### src/rtl/clock_time_setter_if.sv
// clock_time_setter_if: mode/increment inputs and time/display outputs of the clock core
interface clock_time_setter_if;
  logic [1:0] mode;
  logic       inc_pulse;
  logic [4:0] hours;
  logic [5:0] minutes;
  logic [5:0] seconds;
  logic       sec_tick;
  logic       blink;
  modport master (output mode, inc_pulse, input hours, minutes, seconds, sec_tick, blink);
  modport slave (input mode, inc_pulse, output hours, minutes, seconds, sec_tick, blink);
endinterface

### src/rtl/clock_time_setter.sv
// clock_time_setter: 24-hour HH:MM:SS clock with hour/minute set modes and set-field blink
module clock_time_setter #(
  parameter int TICK_DIV  = 100000000,
  parameter int BLINK_DIV = 50000000
) (
  input logic clk,
  input logic rst,
  clock_time_setter_if.slave bus
);
  localparam int PW = $clog2(TICK_DIV);
  localparam int BW = $clog2(BLINK_DIV);
  logic [PW-1:0] pre_cnt;
  logic [BW-1:0] blk_cnt;
  logic [1:0]    prev_mode;
  logic          set_mode, swap, tick_now;
  always_comb begin
    set_mode = bus.mode == 2'd1 || bus.mode == 2'd2;
    swap     = set_mode && (prev_mode == 2'd1 || prev_mode == 2'd2) && prev_mode != bus.mode;
    tick_now = bus.mode == 2'd0 && pre_cnt == PW'(TICK_DIV - 1);
  end
  always_ff @(posedge clk) begin
    if (rst) begin
      pre_cnt     <= '0;
      blk_cnt     <= '0;
      prev_mode   <= 2'd0;
      bus.hours   <= '0;
      bus.minutes <= '0;
      bus.seconds <= '0;
      bus.sec_tick <= 1'b0;
      bus.blink   <= 1'b0;
    end else begin
      prev_mode    <= bus.mode;
      pre_cnt      <= (bus.mode != 2'd0 || tick_now) ? '0 : pre_cnt + 1'b1;
      bus.sec_tick <= tick_now;
      if (tick_now) begin
        bus.seconds <= bus.seconds == 6'd59 ? 6'd0 : bus.seconds + 6'd1;
        if (bus.seconds == 6'd59) begin
          bus.minutes <= bus.minutes == 6'd59 ? 6'd0 : bus.minutes + 6'd1;
          if (bus.minutes == 6'd59)
            bus.hours <= bus.hours == 5'd23 ? 5'd0 : bus.hours + 5'd1;
        end
      end else if (bus.mode == 2'd1 && bus.inc_pulse) begin
        bus.hours <= bus.hours == 5'd23 ? 5'd0 : bus.hours + 5'd1;
      end else if (bus.mode == 2'd2 && bus.inc_pulse) begin
        bus.minutes <= bus.minutes == 6'd59 ? 6'd0 : bus.minutes + 6'd1;
        bus.seconds <= 6'd0;
      end
      // adjusting or switching fields restarts the blink phase with the field visible
      if (!set_mode || bus.inc_pulse || swap) begin
        blk_cnt   <= '0;
        bus.blink <= 1'b0;
      end else if (blk_cnt == BW'(BLINK_DIV - 1)) begin
        blk_cnt   <= '0;
        bus.blink <= ~bus.blink;
      end else begin
        blk_cnt <= blk_cnt + 1'b1;
      end
    end
  end
endmodule
### src/flat_wrapper.sv
// flat-port wrapper written by rule: the top's interface ports become plain ports
module clock_time_setter_flat 
#(
  parameter int TICK_DIV  = 100000000,
  parameter int BLINK_DIV = 50000000
)
  (clk, rst, bus_mode, bus_inc_pulse, bus_hours, bus_minutes, bus_seconds, bus_sec_tick, bus_blink);
  clock_time_setter_if bus_i ();
  input logic clk;
  input logic rst;
  input wire logic [$bits(bus_i.mode)-1:0] bus_mode;
  input wire logic [$bits(bus_i.inc_pulse)-1:0] bus_inc_pulse;
  output wire logic [$bits(bus_i.hours)-1:0] bus_hours;
  output wire logic [$bits(bus_i.minutes)-1:0] bus_minutes;
  output wire logic [$bits(bus_i.seconds)-1:0] bus_seconds;
  output wire logic [$bits(bus_i.sec_tick)-1:0] bus_sec_tick;
  output wire logic [$bits(bus_i.blink)-1:0] bus_blink;
  assign bus_i.mode = bus_mode;
  assign bus_i.inc_pulse = bus_inc_pulse;
  assign bus_hours = bus_i.hours;
  assign bus_minutes = bus_i.minutes;
  assign bus_seconds = bus_i.seconds;
  assign bus_sec_tick = bus_i.sec_tick;
  assign bus_blink = bus_i.blink;
  clock_time_setter #(.TICK_DIV(TICK_DIV), .BLINK_DIV(BLINK_DIV)) u_core (.clk(clk), .rst(rst), .bus(bus_i));
endmodule
### config.mk
export PLATFORM = ihp-sg13g2
export DESIGN_NAME = clock_time_setter_flat
export DESIGN_NICKNAME = d
export VERILOG_FILES = /design/src/rtl/clock_time_setter_if.sv /design/src/rtl/clock_time_setter.sv /design/src/flat_wrapper.sv
export SDC_FILE = /design/constraint.sdc
export NUM_CORES = 1
export LEC_CHECK = 0
export BUFFER_PORTS_ARGS = -buffer_cell sg13g2_buf_2
export CAP_MARGIN = 15
export CORE_ASPECT_RATIO = 0.5
export CORE_MARGIN = 25
export CORE_UTILIZATION = 60
export DETAILED_ROUTE_END_ITERATION = 16
export PLACE_DENSITY = 0.79
export SLEW_MARGIN = 20
export SYNTH_ARGS = -nofsm -noshare
export SYNTH_HDL_FRONTEND = slang
export SYNTH_SLANG_ARGS = --single-unit
### constraint.sdc
create_clock -name clk -period 3.1 [get_ports clk]
set_clock_uncertainty 0.15 [all_clocks]
set_input_delay 0.62 -clock clk [delete_from_list [all_inputs] [get_ports clk]]
set_output_delay 0.62 -clock clk [all_outputs]
set_load 0.01 [all_outputs]
# [Word level (Yosys, flattened, before mapping)]
# Cells that the tools add are included.
[op_classes] add_sub_neg=5 n_eq_ne=13 n_mux=14 bitwise=1 reduce_logical=21
[op_table] op="6-bit two-way mux" count=9
[op_table] op="27-bit by 1-bit adder with 27-bit output, second input constant" count=1
[op_table] op="27-bit equality test, second input constant" count=1
[op_table] op="26-bit by 1-bit adder with 26-bit output, second input constant" count=1
[op_table] op="26-bit equality test, second input constant" count=1
[op_table] op="5-bit two-way mux" count=5
[op_table] op="6-bit by 1-bit adder with 6-bit output, second input constant" count=2
[op_table] op="6-bit equality test, second input constant" count=2
[op_table] op="3-bit AND reduction" count=2
[op_table] op="2-bit nonzero test" count=3
[op_table] op="5-bit by 1-bit adder with 5-bit output, second input constant" count=1
[op_table] op="5-bit equality test, second input constant" count=1
[op_table] op="1-bit logical AND" count=5
[op_table] op="1-bit logical OR" count=5
[op_table] op="2-bit by 1-bit equality test with 1-bit output, second input constant" count=2
[op_table] op="2-bit equality test, second input constant" count=2
[op_table] op="2-bit inequality test, second input constant" count=2
[op_table] op="2-bit OR reduction" count=2
[op_table] op="3-bit OR reduction" count=1
[op_table] op="2-bit zero test" count=1
[op_table] op="2-bit by 1-bit inequality test with 1-bit output, second input constant" count=1
[op_table] op="2-bit inequality test" count=1
[op_table] op="2-bit AND reduction" count=1
[op_table] op="1-bit zero test" count=1
[op_table] op="1-bit inverter" count=1
[word_totals] regBits=74 out_inout_bits=19

# [Logic depth before layout (Yosys ltp)]
# Gate-level depths: netlist of run 1.
[depth] ltp_word=6 ltp_mapped=9 mapped_depth_nobuf=5

# [Worst setup path before layout of run 1]
# OpenSTA, ideal clock, no wires.
[synth_timing] path_type="input -> register" start="input bus_mode[0]" end="register, netlist name u_core.bus.hours[2]" setup_time_ns=0.122 t_arrival_ns=1.399 t_required_ns=2.828 slack_ns=1.429 cell_stages=6 n_path_buf=1 cell_sequence="nor4_1 > and2_1 > nand3_1 > buf_4 > o21ai_1 > mux2_1"
[synth_via] elab_chain_len=4
[synth_rtl] element="start: declaration" line_no="flat_wrapper.sv:11" rtl="input wire logic [$bits(bus_i.mode)-1:0] bus_mode;"
[synth_rtl] element="2-bit zero test or 2-bit by 1-bit equality test with 1-bit output (tied branches)" line_no="clock_time_setter.sv:19, clock_time_setter.sv:42"
[synth_rtl] element="1-bit logical AND (on tied branches)" line_no="clock_time_setter.sv:19, clock_time_setter.sv:42"
[synth_rtl] element="2-bit inequality test (no source line) or 2-bit nonzero test (tied branches)"
[synth_rtl] element="3-bit AND reduction (no source line)"
# Parallel ways exist; a longest one is shown, timed or not.
# A chain may end at the register's enable or synchronous reset.

# [Final worst setup path of run 1]
[layout_timing] start="register u_core.pre_cnt[0]" end="register u_core.pre_cnt[13]"
[layout_via] elab_chain_len=4
[layout_rtl] element="start: declaration" line_no="clock_time_setter.sv:12" rtl="logic [PW-1:0] pre_cnt;"
[layout_rtl] element="start signal: assignment" line_no="clock_time_setter.sv:33" rtl="pre_cnt <= (bus.mode != 2'd0 || tick_now) ? '0 : pre_cnt + 1'b1;"
[layout_rtl] element="branches (longest 4 deep; another with 27-bit by 1-bit adder with 27-bit output)"
# Several ways; the timed one is not identified.

==> results.cfg, run 1 <==
[status]
outcome = complete, but fails checks
violations = max-fanout violations

[synth]
yosysWarnings = 1
yosysTopAreaCellShare_pct = 50.4
synth.area.mux_share_pct = 2.04
netlist_instances = 420
synth.area.top_cells = dfrbpq_1, nor2_1, xor2_1
synth_comb_area_leader = simple AND/OR/NAND/NOR gates
ys_ff_latch = 74
yosysTopAreaCell = dfrbpq_1
syn_area_um2 = 7190
yosysSeqAreaShare_pct = 50.4
yosys.cell_types.count = 35
synthXorXnorAreaFrac_pct = 9.49
synthSimpleGateAreaFrac_pct = 27.5
synth_compound_area_share_pct = 5.45
avgSynthCellArea_um2 = 17.1

[critical_path]
r2r_end = u_core.pre_cnt[13]
path_class = reg -> reg
startpoint_type = flop
crit_chain = nand4_1, nor4_2, nand3_1, nand2_2, buf_1, buf_1, nor2_1
crit_fanout = 8
r2r_setup_slack_ps = 1220
crit_buf_inv = 2
critical_path.startpoint = u_core.pre_cnt[0]
cpMaxStageDelayCell = nand3_1
critPathTopFamily = simple AND/OR/NAND/NOR gates
crit_required_ps = 3120
cp-end-kind = flop
critPathMaxStageDelay_ps = 330
cp.arrival_ps = 1900
worst_path_most_repeated_cell = buf_1
r2r-start = u_core.pre_cnt[0]
rr_worst_depth = 7

[sta]
min_period_ps = 1880
rsz0062_at_grt = no
finalHoldViolCount = 0
max_freq_ghz = 0.533
slew_headroom_pct = 83.4
fin_crit_sh_pct = 60.6
drv_fanout = 1
finalSetupViolCount = 0
finalMaxSlewViolations = 0
finalSetupTns_ps = 0
worstMarginPinSlew_ps = 416

[clock_network]
cts_buffers = 17
clk_latency_ps = 290
cts-root-buf = buf_8
cts_tree = done
cts_num_sinks = 74
clkTransAtPathRegs_ps = 30
cts_max_path_buffers = 2
cts_resized = 0
cts_hold_buf = 0
htreeDepth = 4
cts_setup_buffers = 0

[floorplanning]
tapCellCount = 0
die_area_um2 = 26100
die_w_um = 205
num_rows = 20
fp.coreArea_um2 = 11600
io_pins = 24
initial_core_util_pct = 61.7
die_h_um = 127

[final_layout]
num-fill-cells = 524
final_cell_mix = dfrbpq_1, tiehi, nor2_1
final_area_um2 = 8520
n_antenna_cell = 0
drive_gt1_share_pct = 8.80
final_cells = 523
multi_input_area_um2 = 3200
finalNetCount = 524
syn_to_final_growth_pct = 18.4
regArea_um2 = 3630

[power]
p_total_mw = 2.44
p_per_area_nw_per_um2 = 286
leakagePower_nw = 242
vdd_drop_max_v = 0.00191

[worst_hold_path]
hold_class = reg -> reg
worstHoldEndpoint = u_core.pre_cnt[23]
hold_depth = 2
hp-start = u_core.pre_cnt[23]

[routing]
wl_per_cell_um = 19.6
vias_per_cell = 5.47
dr.pass1.iters = 4
num_vias = 2859
wirelength_um = 10200
ant_nets = 0
drc = 0
first_iter_violations = 118

[placed_design]
placed_cells = 500
dp_hpwl_um = 7660
post_dp_cell_area_um2 = 7740
gp_congestion = 0.455
io_buffers = 23

[global_route]
overflow = 0
antenna_found_initial = 0
first_global_vias = 2904
grt_pass1_wl_um = 17200
grtUsageTotal_pct = 5.70
grt_max_degree = 17

[run]
drv_cap = 0
metrics by stage:
stage / util, % / worst slack, ps / hold WS [ps]
after CTS: 73.1 / 1210 / 175
after detailed placement: 66.4 / 1010 / 162
after global placement: 66.4 / 1070 / 152
after floorplan: - / 1430 / 129
final: 73.1 / 1220 / 171
after global routing: 73.1 / 1010 / 194
how the worst max path moves through the flow:
stage                                      to  slack, ps  cells past startpoint
after floorplan           u_core.bus.hours[2]       1430                      6
after global placement     u_core.pre_cnt[16]       1070                      8
after detailed placement   u_core.pre_cnt[13]       1010                      8
after CTS                  u_core.pre_cnt[13]       1210                      7
after global routing       u_core.pre_cnt[16]       1010                      7
final                      u_core.pre_cnt[13]       1220                      7
cells in the mapped netlist, drive strengths merged:
master / n
a21o: 8
a21oi: 15
a221oi: 2
a22oi: 3
and2: 11
and3: 11
and4: 13
buf: 29
dfrbpq: 74
inv: 13
mux2: 8
nand2: 24
nand2b: 8
nand3: 24
nand3b: 4
nand4: 21
nor2: 59
nor2b: 10
nor3: 11
nor4: 8
o21ai: 9
or2: 2
or3: 3
or4: 2
tiehi: 1
xnor2: 19
xor2: 28
sequential cells by signal (all words and copies together), names as in the netlist:
signal,cells
u_core.blk_cnt,26
u_core.bus.seconds,6
u_core.bus.minutes,6
u_core.bus.hours,5
u_core.bus.sec_tick,1
u_core.bus.blink,1
u_core.pre_cnt,27
u_core.prev_mode,2
layer usage:
layer | vias up | track usage, % | wire (um)
Metal5 | - | 0 | 0
Metal4 | 0 | 0 | 118
Metal3 | 28 | 7.95 | 3890
Metal2 | 1205 | 15.9 | 6220
Metal1 | 1626 | - | -
worst min-delay path: stages (launching register included):
cell      delay, ps
dfrbpq_1        190
o21ai_1          40
a21oi_1          50
cell type report:
type                    instances  area share, %
clock inverters                 6          0.383
repair buffers                 36           3.56
clock buffers                  17           8.80
tie cells                      74           6.30
multi-input cells             303           37.6
inverters                      13          0.831
flip-flops and latches         74           42.6
power by group:
part           switching [mW]  internal, mW
Combinational          0.0288        0.0121
Sequential            0.00453          1.30
Clock                   0.317         0.776
kinds of logic after synthesis:
family                    Yosys count
AOI/OAI and AO/OA                  37
xor gates and xnor gates           47
buffers and inverters              42
DFF                                74
muxes                               8
other                               1
and+or+nand+nor                   211
No activity file was read; power rests on OpenSTA's default activity.
==> run 2, diff against run 1 <==
--- a/config.mk
+++ b/config.mk
@@ -5,13 +5,14 @@
 export SDC_FILE = /design/constraint.sdc
 export NUM_CORES = 1
 export LEC_CHECK = 0
+export ABC_AREA = 1
 export BUFFER_PORTS_ARGS = -buffer_cell sg13g2_buf_2
 export CAP_MARGIN = 15
 export CORE_ASPECT_RATIO = 0.5
 export CORE_MARGIN = 25
-export CORE_UTILIZATION = 60
+export CORE_UTILIZATION = 54
 export DETAILED_ROUTE_END_ITERATION = 16
-export PLACE_DENSITY = 0.79
+export PLACE_DENSITY = 0.76
 export SLEW_MARGIN = 20
 export SYNTH_ARGS = -nofsm -noshare
 export SYNTH_HDL_FRONTEND = slang
==> constraint.sdc (replaced) <==
create_clock -name clk -period 1.7 [get_ports clk]
set_clock_uncertainty 0.15 [all_clocks]
set_input_delay 0.34 -clock clk [delete_from_list [all_inputs] [get_ports clk]]
set_output_delay 0.34 -clock clk [all_outputs]
set_load 0.01 [all_outputs]
==> run 2 against run 1 <==
Net effect: the run ends with max-fanout violations, negative setup slack unresolved; register-to-register slack got worse by 1300 ps; fmax increased by 4.1%; highest routed layer unchanged; clock power increased by 83%; global-route usage decreased by 0.13 points; area after synthesis decreased by 7.0%; final cell count increased by 19%; first-iteration DRC count increased by 17%.
==> results.cfg, run 2 <==
[routing]
first_iter_violations = 138
vias_per_cell = 5.19
dr.pass1.iters = 4
ant_nets = 0
num_vias = 3226
drc = 0
wirelength_um = 11100
wl_per_cell_um = 17.9

[floorplanning]
die_area_um2 = 26700
fp.coreArea_um2 = 11800
initial_core_util_pct = 56.5
io_pins = 24
tapCellCount = 0
die_h_um = 129
num_rows = 20
die_w_um = 207

[clock_network]
clkTransAtPathRegs_ps = 30
cts_max_path_buffers = 2
htreeDepth = 4
cts_buffers = 17
cts_num_sinks = 74
cts-root-buf = buf_8
cts_tree = done
clk_latency_ps = 290

[critical_path]
critical_path.startpoint = u_core.pre_cnt[0]
crit_required_ps = 1730
crit_fanout = 4
r2r-start = u_core.pre_cnt[0]
path_class = reg -> reg
cp-end-kind = flop
startpoint_type = flop
cp.arrival_ps = 1830

[synth]
yosysTopAreaCell = dfrbpq_1
synthXorXnorAreaFrac_pct = 0.651
synth_common_cells = nor2_1, dfrbpq_1, inv_1, nor3_1, nand2_1
yosysWarnings = 1
synth_compound_area_share_pct = 4.56
ys_ff_latch = 74
avgSynthCellArea_um2 = 15.1
synthFlopType = dfrbpq_1
yosysTopAreaCellShare_pct = 54.2
yosysSeqAreaShare_pct = 54.2
syn_area_um2 = 6690
synthSimpleGateAreaFrac_pct = 34.1
synth_comb_area_leader = simple AND/OR/NAND/NOR gates
synth.area.top_cells = dfrbpq_1, nor3_1, nor2_1
yosys.cell_types.count = 28
synth.area.mux_share_pct = 0
synthMostInstantiatedCell = nor2_1
netlist_instances = 442

[global_route]
first_global_vias = 3071
antenna_found_initial = 0
grt_pass1_wl_um = 17200
grtUsageTotal_pct = 5.57
grt_max_degree = 17
overflow = 0

[status]
outcome = complete, but fails checks
violations = max-fanout violations, negative setup slack

[sta]
finalMaxSlewViolations = 0
drv_fanout = 1
worstMarginPinSlew_ps = 196
hold_slack_ps = 90.5
min_period_ps = 1800
finalHoldViolCount = 0
setup_slack_ps = -103
slew_headroom_pct = 92.2
max_freq_ghz = 0.555
finalSetupViolCount = 7
fin_crit_sh_pct = 106
rsz0062_at_grt = yes

[final_layout]
final_cells = 621
regArea_um2 = 3640
regMostFlops = u_core.pre_cnt
n_antenna_cell = 0
finalNetCount = 622
final_cell_mix = tiehi, nor2_1, dfrbpq_1
reg.largest.list = u_core.pre_cnt: 27 flops, u_core.blk_cnt: 26 flops
layout_commonest_cell = tiehi
final_area_um2 = 8940
drive_gt1_share_pct = 20.0
largest_register_ffs = 27
multi_input_area_um2 = 2860
syn_to_final_growth_pct = 33.6
num-fill-cells = 534
final_util_pct = 75.5

[power]
vdd_drop_max_v = 0.0119
p_int_mw = 3.80
p_sw_mw = 0.641
comb_power_share_pct = 1.7
pwr-share-clk_pct = 45.0
leakagePower_nw = 231
p_per_area_nw_per_um2 = 497
p_seq_share_pct = 53.3
switching_share_pct = 14.4

[run]
drv_cap = 0

[placed_design]
gp_congestion = 0.459
dp_hpwl_um = 7990
post_dp_cell_area_um2 = 7650
io_buffers = 23
placed_cells = 569

[worst_hold_path]
hp-start = rst
hold_class = in -> reg
## run 2: metrics by stage
stage | setup TNS, ps | total power, mW | setup slack (ps)
after floorplan | 0 | 2.43 | 89.7
after global placement | -12.6 | 2.45 | -12.6
after detailed placement | -95.7 | 2.45 | -22.7
after CTS | -21.0 | 4.47 | -21.0
after global routing | -3480 | 4.56 | -237
final | -340 | 4.44 | -103
## run 2: timing repair
action / CTS / global route
hold buffers: 0 / 0
setup buffers: 1 / 28
setup endpoints to repair: 2 / 49
resized for setup: 0 / 59
pin swaps: 0 / 27
endpoints found under the hold margin: 0 / 0
## run 2: critical path, cell delays in order, from the launching register on
cell	delay [ps]
dfrbpq_2	200
buf_1	70
nand3_1	120
nor3_2	100
nand4_1	100
buf_2	110
nor3_2	100
nand4_1	160
nor3_2	190
nand2_2	110
nor2_2	100
nand3_1	80
nor2b_1	80
## run 2: layout make-up
class	count	area share, %
inverters	69	4.49
flip-flops and latches	74	40.7
repair buffers	89	8.06
multi-input cells	292	32.0
tie cells	74	6.01
clock buffers	17	8.39
clock inverters	6	0.365
## run 2: cell families after synthesis
group / count (synthesis)
other: 1
AOI/OAI and AO/OA: 33
buffers and inverters: 75
and+or+nand+nor: 256
DFF: 74
xor gates and xnor gates: 3
## run 2: final timing paths
kind	to	slack (ps)	cells after the start
setup / recovery	u_core.pre_cnt[26]	-100	12
hold / removal	u_core.bus.hours[4]	90	2
setup reg to reg	u_core.pre_cnt[26]	-100	12
hold reg to reg	u_core.pre_cnt[25]	130	2
## run 2: power groups by stage
stage | registers, mW | clock network [mW] | logic [mW]
after floorplan | 2.39 | 0 | 0.0426
after global placement | 2.39 | 0 | 0.0623
after detailed placement | 2.39 | 0 | 0.0621
after CTS | 2.37 | 2.03 | 0.0626
after global routing | 2.37 | 2.11 | 0.0828
final | 2.37 | 2.00 | 0.0734
## run 2: per-layer routing
layer,global-route usage [%],wire (um)
Metal2,14.9,6720
Metal5,0,0
Metal4,0,158
Metal3,8.24,4250
==> run 3, diff against run 2 <==
--- a/config.mk
+++ b/config.mk
@@ -6,12 +6,12 @@
 export NUM_CORES = 1
 export LEC_CHECK = 0
 export ABC_AREA = 1
-export BUFFER_PORTS_ARGS = -buffer_cell sg13g2_buf_2
 export CAP_MARGIN = 15
 export CORE_ASPECT_RATIO = 0.5
 export CORE_MARGIN = 25
-export CORE_UTILIZATION = 54
+export CORE_UTILIZATION = 56
 export DETAILED_ROUTE_END_ITERATION = 16
+export DONT_BUFFER_PORTS = 1
 export PLACE_DENSITY = 0.76
 export SLEW_MARGIN = 20
 export SYNTH_ARGS = -nofsm -noshare
==> run 3 against run 2 <==
Net effect: the run still ends with max-fanout violations, negative setup slack unresolved; cell area down 1.1%; non-clock buffer count down 14; highest routed layer is now Metal5; critical endpoint unchanged; largest cell class unchanged; die area fell by 2.5%; fmax grew 2.9%; routed wire length is 5.8% higher; flip-flop and latch count unchanged; utilization is 0.34 points higher; sequential power hardly changed; setup slack better by 51 ps.
==> results.cfg, run 3 (synthesized netlist as in run 2, its figures left out) <==
[status]
outcome = complete, but fails checks
violations = max-fanout violations, negative setup slack

[routing]
ant_nets = 0
num_vias = 3268
wl_per_cell_um = 19.4
vias_per_cell = 5.38
drc = 0
dr.pass1.iters = 4
first_iter_violations = 179
wirelength_um = 11800

[power]
p_sw_mw = 0.642
comb_power_share_pct = 1.6
switching_share_pct = 14.4
p_seq_share_pct = 53.3
p_total_mw = 4.45
p_int_mw = 3.80
pwr-share-clk_pct = 45.0
p_per_area_nw_per_um2 = 503
vdd_drop_max_v = 0.00972
leakagePower_nw = 230

[critical_path]
critical_path.startpoint = u_core.pre_cnt[0]
rr_worst_depth = 11
path_class = reg -> reg
startpoint_type = flop
cp.arrival_ps = 1780
endpoint = u_core.pre_cnt[26]
cpMaxStageDelayCell = dfrbpq_2
worst_path_most_repeated_cell = nor3_2
crit_buf_inv = 1
critPathMaxStageDelay_ps = 200
crit_required_ps = 1730
r2r-start = u_core.pre_cnt[0]
crit_chain = nand3_1, nor3_2, nand4_1, buf_2, nor3_2, nand4_1, nor3_2, nand2_2, nor2_2, nand3_1, nor2b_1
r2r_end = u_core.pre_cnt[26]
crit_fanout = 4
crit_cells = 11
r2r_setup_slack_ps = -50
cp-end-kind = flop
critPathTopFamily = simple AND/OR/NAND/NOR gates

[sta]
finalMaxSlewViolations = 0
max_freq_ghz = 0.571
fin_crit_sh_pct = 103
slew_headroom_pct = 92.3
rsz0062_at_grt = yes
finalSetupViolCount = 4
worstMarginPinSlew_ps = 193
hold_slack_ps = 24.6
finalHoldViolCount = 0
min_period_ps = 1750
drv_fanout = 1
setup_slack_ps = -52.0

[floorplanning]
io_pins = 24
initial_core_util_pct = 57.4
num_rows = 20
tapCellCount = 0
die_area_um2 = 26000
fp.coreArea_um2 = 11600
die_w_um = 205
die_h_um = 127

[clock_network]
cts_num_sinks = 74
cts-root-buf = buf_8
htreeDepth = 4
clk_latency_ps = 290
cts_tree = done
cts_max_path_buffers = 2
clkTransAtPathRegs_ps = 30
cts_buffers = 17

[run]
drv_cap = 0

[final_layout]
layout_commonest_cell = tiehi
reg.largest.list = u_core.pre_cnt: 27 flops, u_core.blk_cnt: 26 flops
largest_register_ffs = 27
final_cell_mix = tiehi, dfrbpq_1, nor2_1
final_area_um2 = 8840
drive_gt1_share_pct = 18.5
final_cells = 607
finalNetCount = 608
regMostFlops = u_core.pre_cnt
syn_to_final_growth_pct = 32.2
n_antenna_cell = 0

[placed_design]
pre_cts_slack_ps = -10.7
placed_cells = 542
io_buffers = 0
post_dp_cell_area_um2 = 7430
dp_hpwl_um = 7860
gp_congestion = 0.455

[global_route]
grt_max_degree = 17
first_global_vias = 3160
grtUsageTotal_pct = 6.11
antenna_found_initial = 0
grt_pass1_wl_um = 18600
overflow = 0

[worst_hold_path]
hold_class = in -> reg
run 3: cell types whose count changed in the layout (fill, tap and decap cells not counted), moves of 2 or more:
cell	before	now
a21oi_1	19	14
a21oi_2	2	7
buf_2	28	9
buf_4	1	4
dlygate4sd3_1	0	2
inv_1	65	63
inv_4	2	4
nor2_1	71	66
nor2_2	11	16
nor3_1	43	53
nor3_2	29	19
run 3: layout make-up:
class | count | area (um2)
Sequential cell | 74 | 3640
Inverter | 69 | 412
Clock buffer | 17 | 749
Timing Repair Buffer | 75 | 624
Tie cell | 74 | 537
Clock inverter | 6 | 32.7
Fill cell | 492 | 2810
Multi-Input combinational cell | 292 | 2840
run 3: repair_timing:
action,in CTS,in global routing
hold buffers,2,0
endpoints found under the hold margin,16,0
endpoints found under the setup margin,12,52
setup buffers,19,24
pin swaps,6,17
gates resized for setup,9,61
run 3: how the worst min path moves through the flow:
stage                           start                  end  slack [ps]  cells past startpoint
finish                    bus_mode[1]  u_core.prev_mode[1]          20                      2
global placement    u_core.blk_cnt[0]    u_core.blk_cnt[0]         120                      1
global route              bus_mode[1]  u_core.prev_mode[1]           6                      2
floorplan           u_core.blk_cnt[0]    u_core.blk_cnt[0]         110                      1
CTS                       bus_mode[1]  u_core.prev_mode[1]           5                      2
detailed placement  u_core.blk_cnt[0]    u_core.blk_cnt[0]         120                      1
run 3: power groups by stage:
stage,Clock (mW),Sequential [mW],Combinational [mW]
global placement,0,2.39,0.0520
floorplan,0,2.39,0.0426
CTS,2.03,2.37,0.0605
global route,2.11,2.37,0.0817
finish,2.00,2.37,0.0724
detailed placement,0,2.39,0.0526
run 3: stage by stage:
stage / util (%) / TNS (ps)
5_1_grt: 75.9 / -2330
3_5_place_dp: 63.8 / -24.4
3_3_place_gp: 63.8 / 0
6_report: 75.9 / -101
4_1_cts: 72.1 / -1.59
2_1_floorplan: - / 0
run 3: routing by layer:
layer,part of all wire (%),wire length (um),track usage (%)
Metal2,59,6990,17.0
Metal3,37,4410,8.53
Metal4,2.9,346,0
Metal5,0.30,35,0
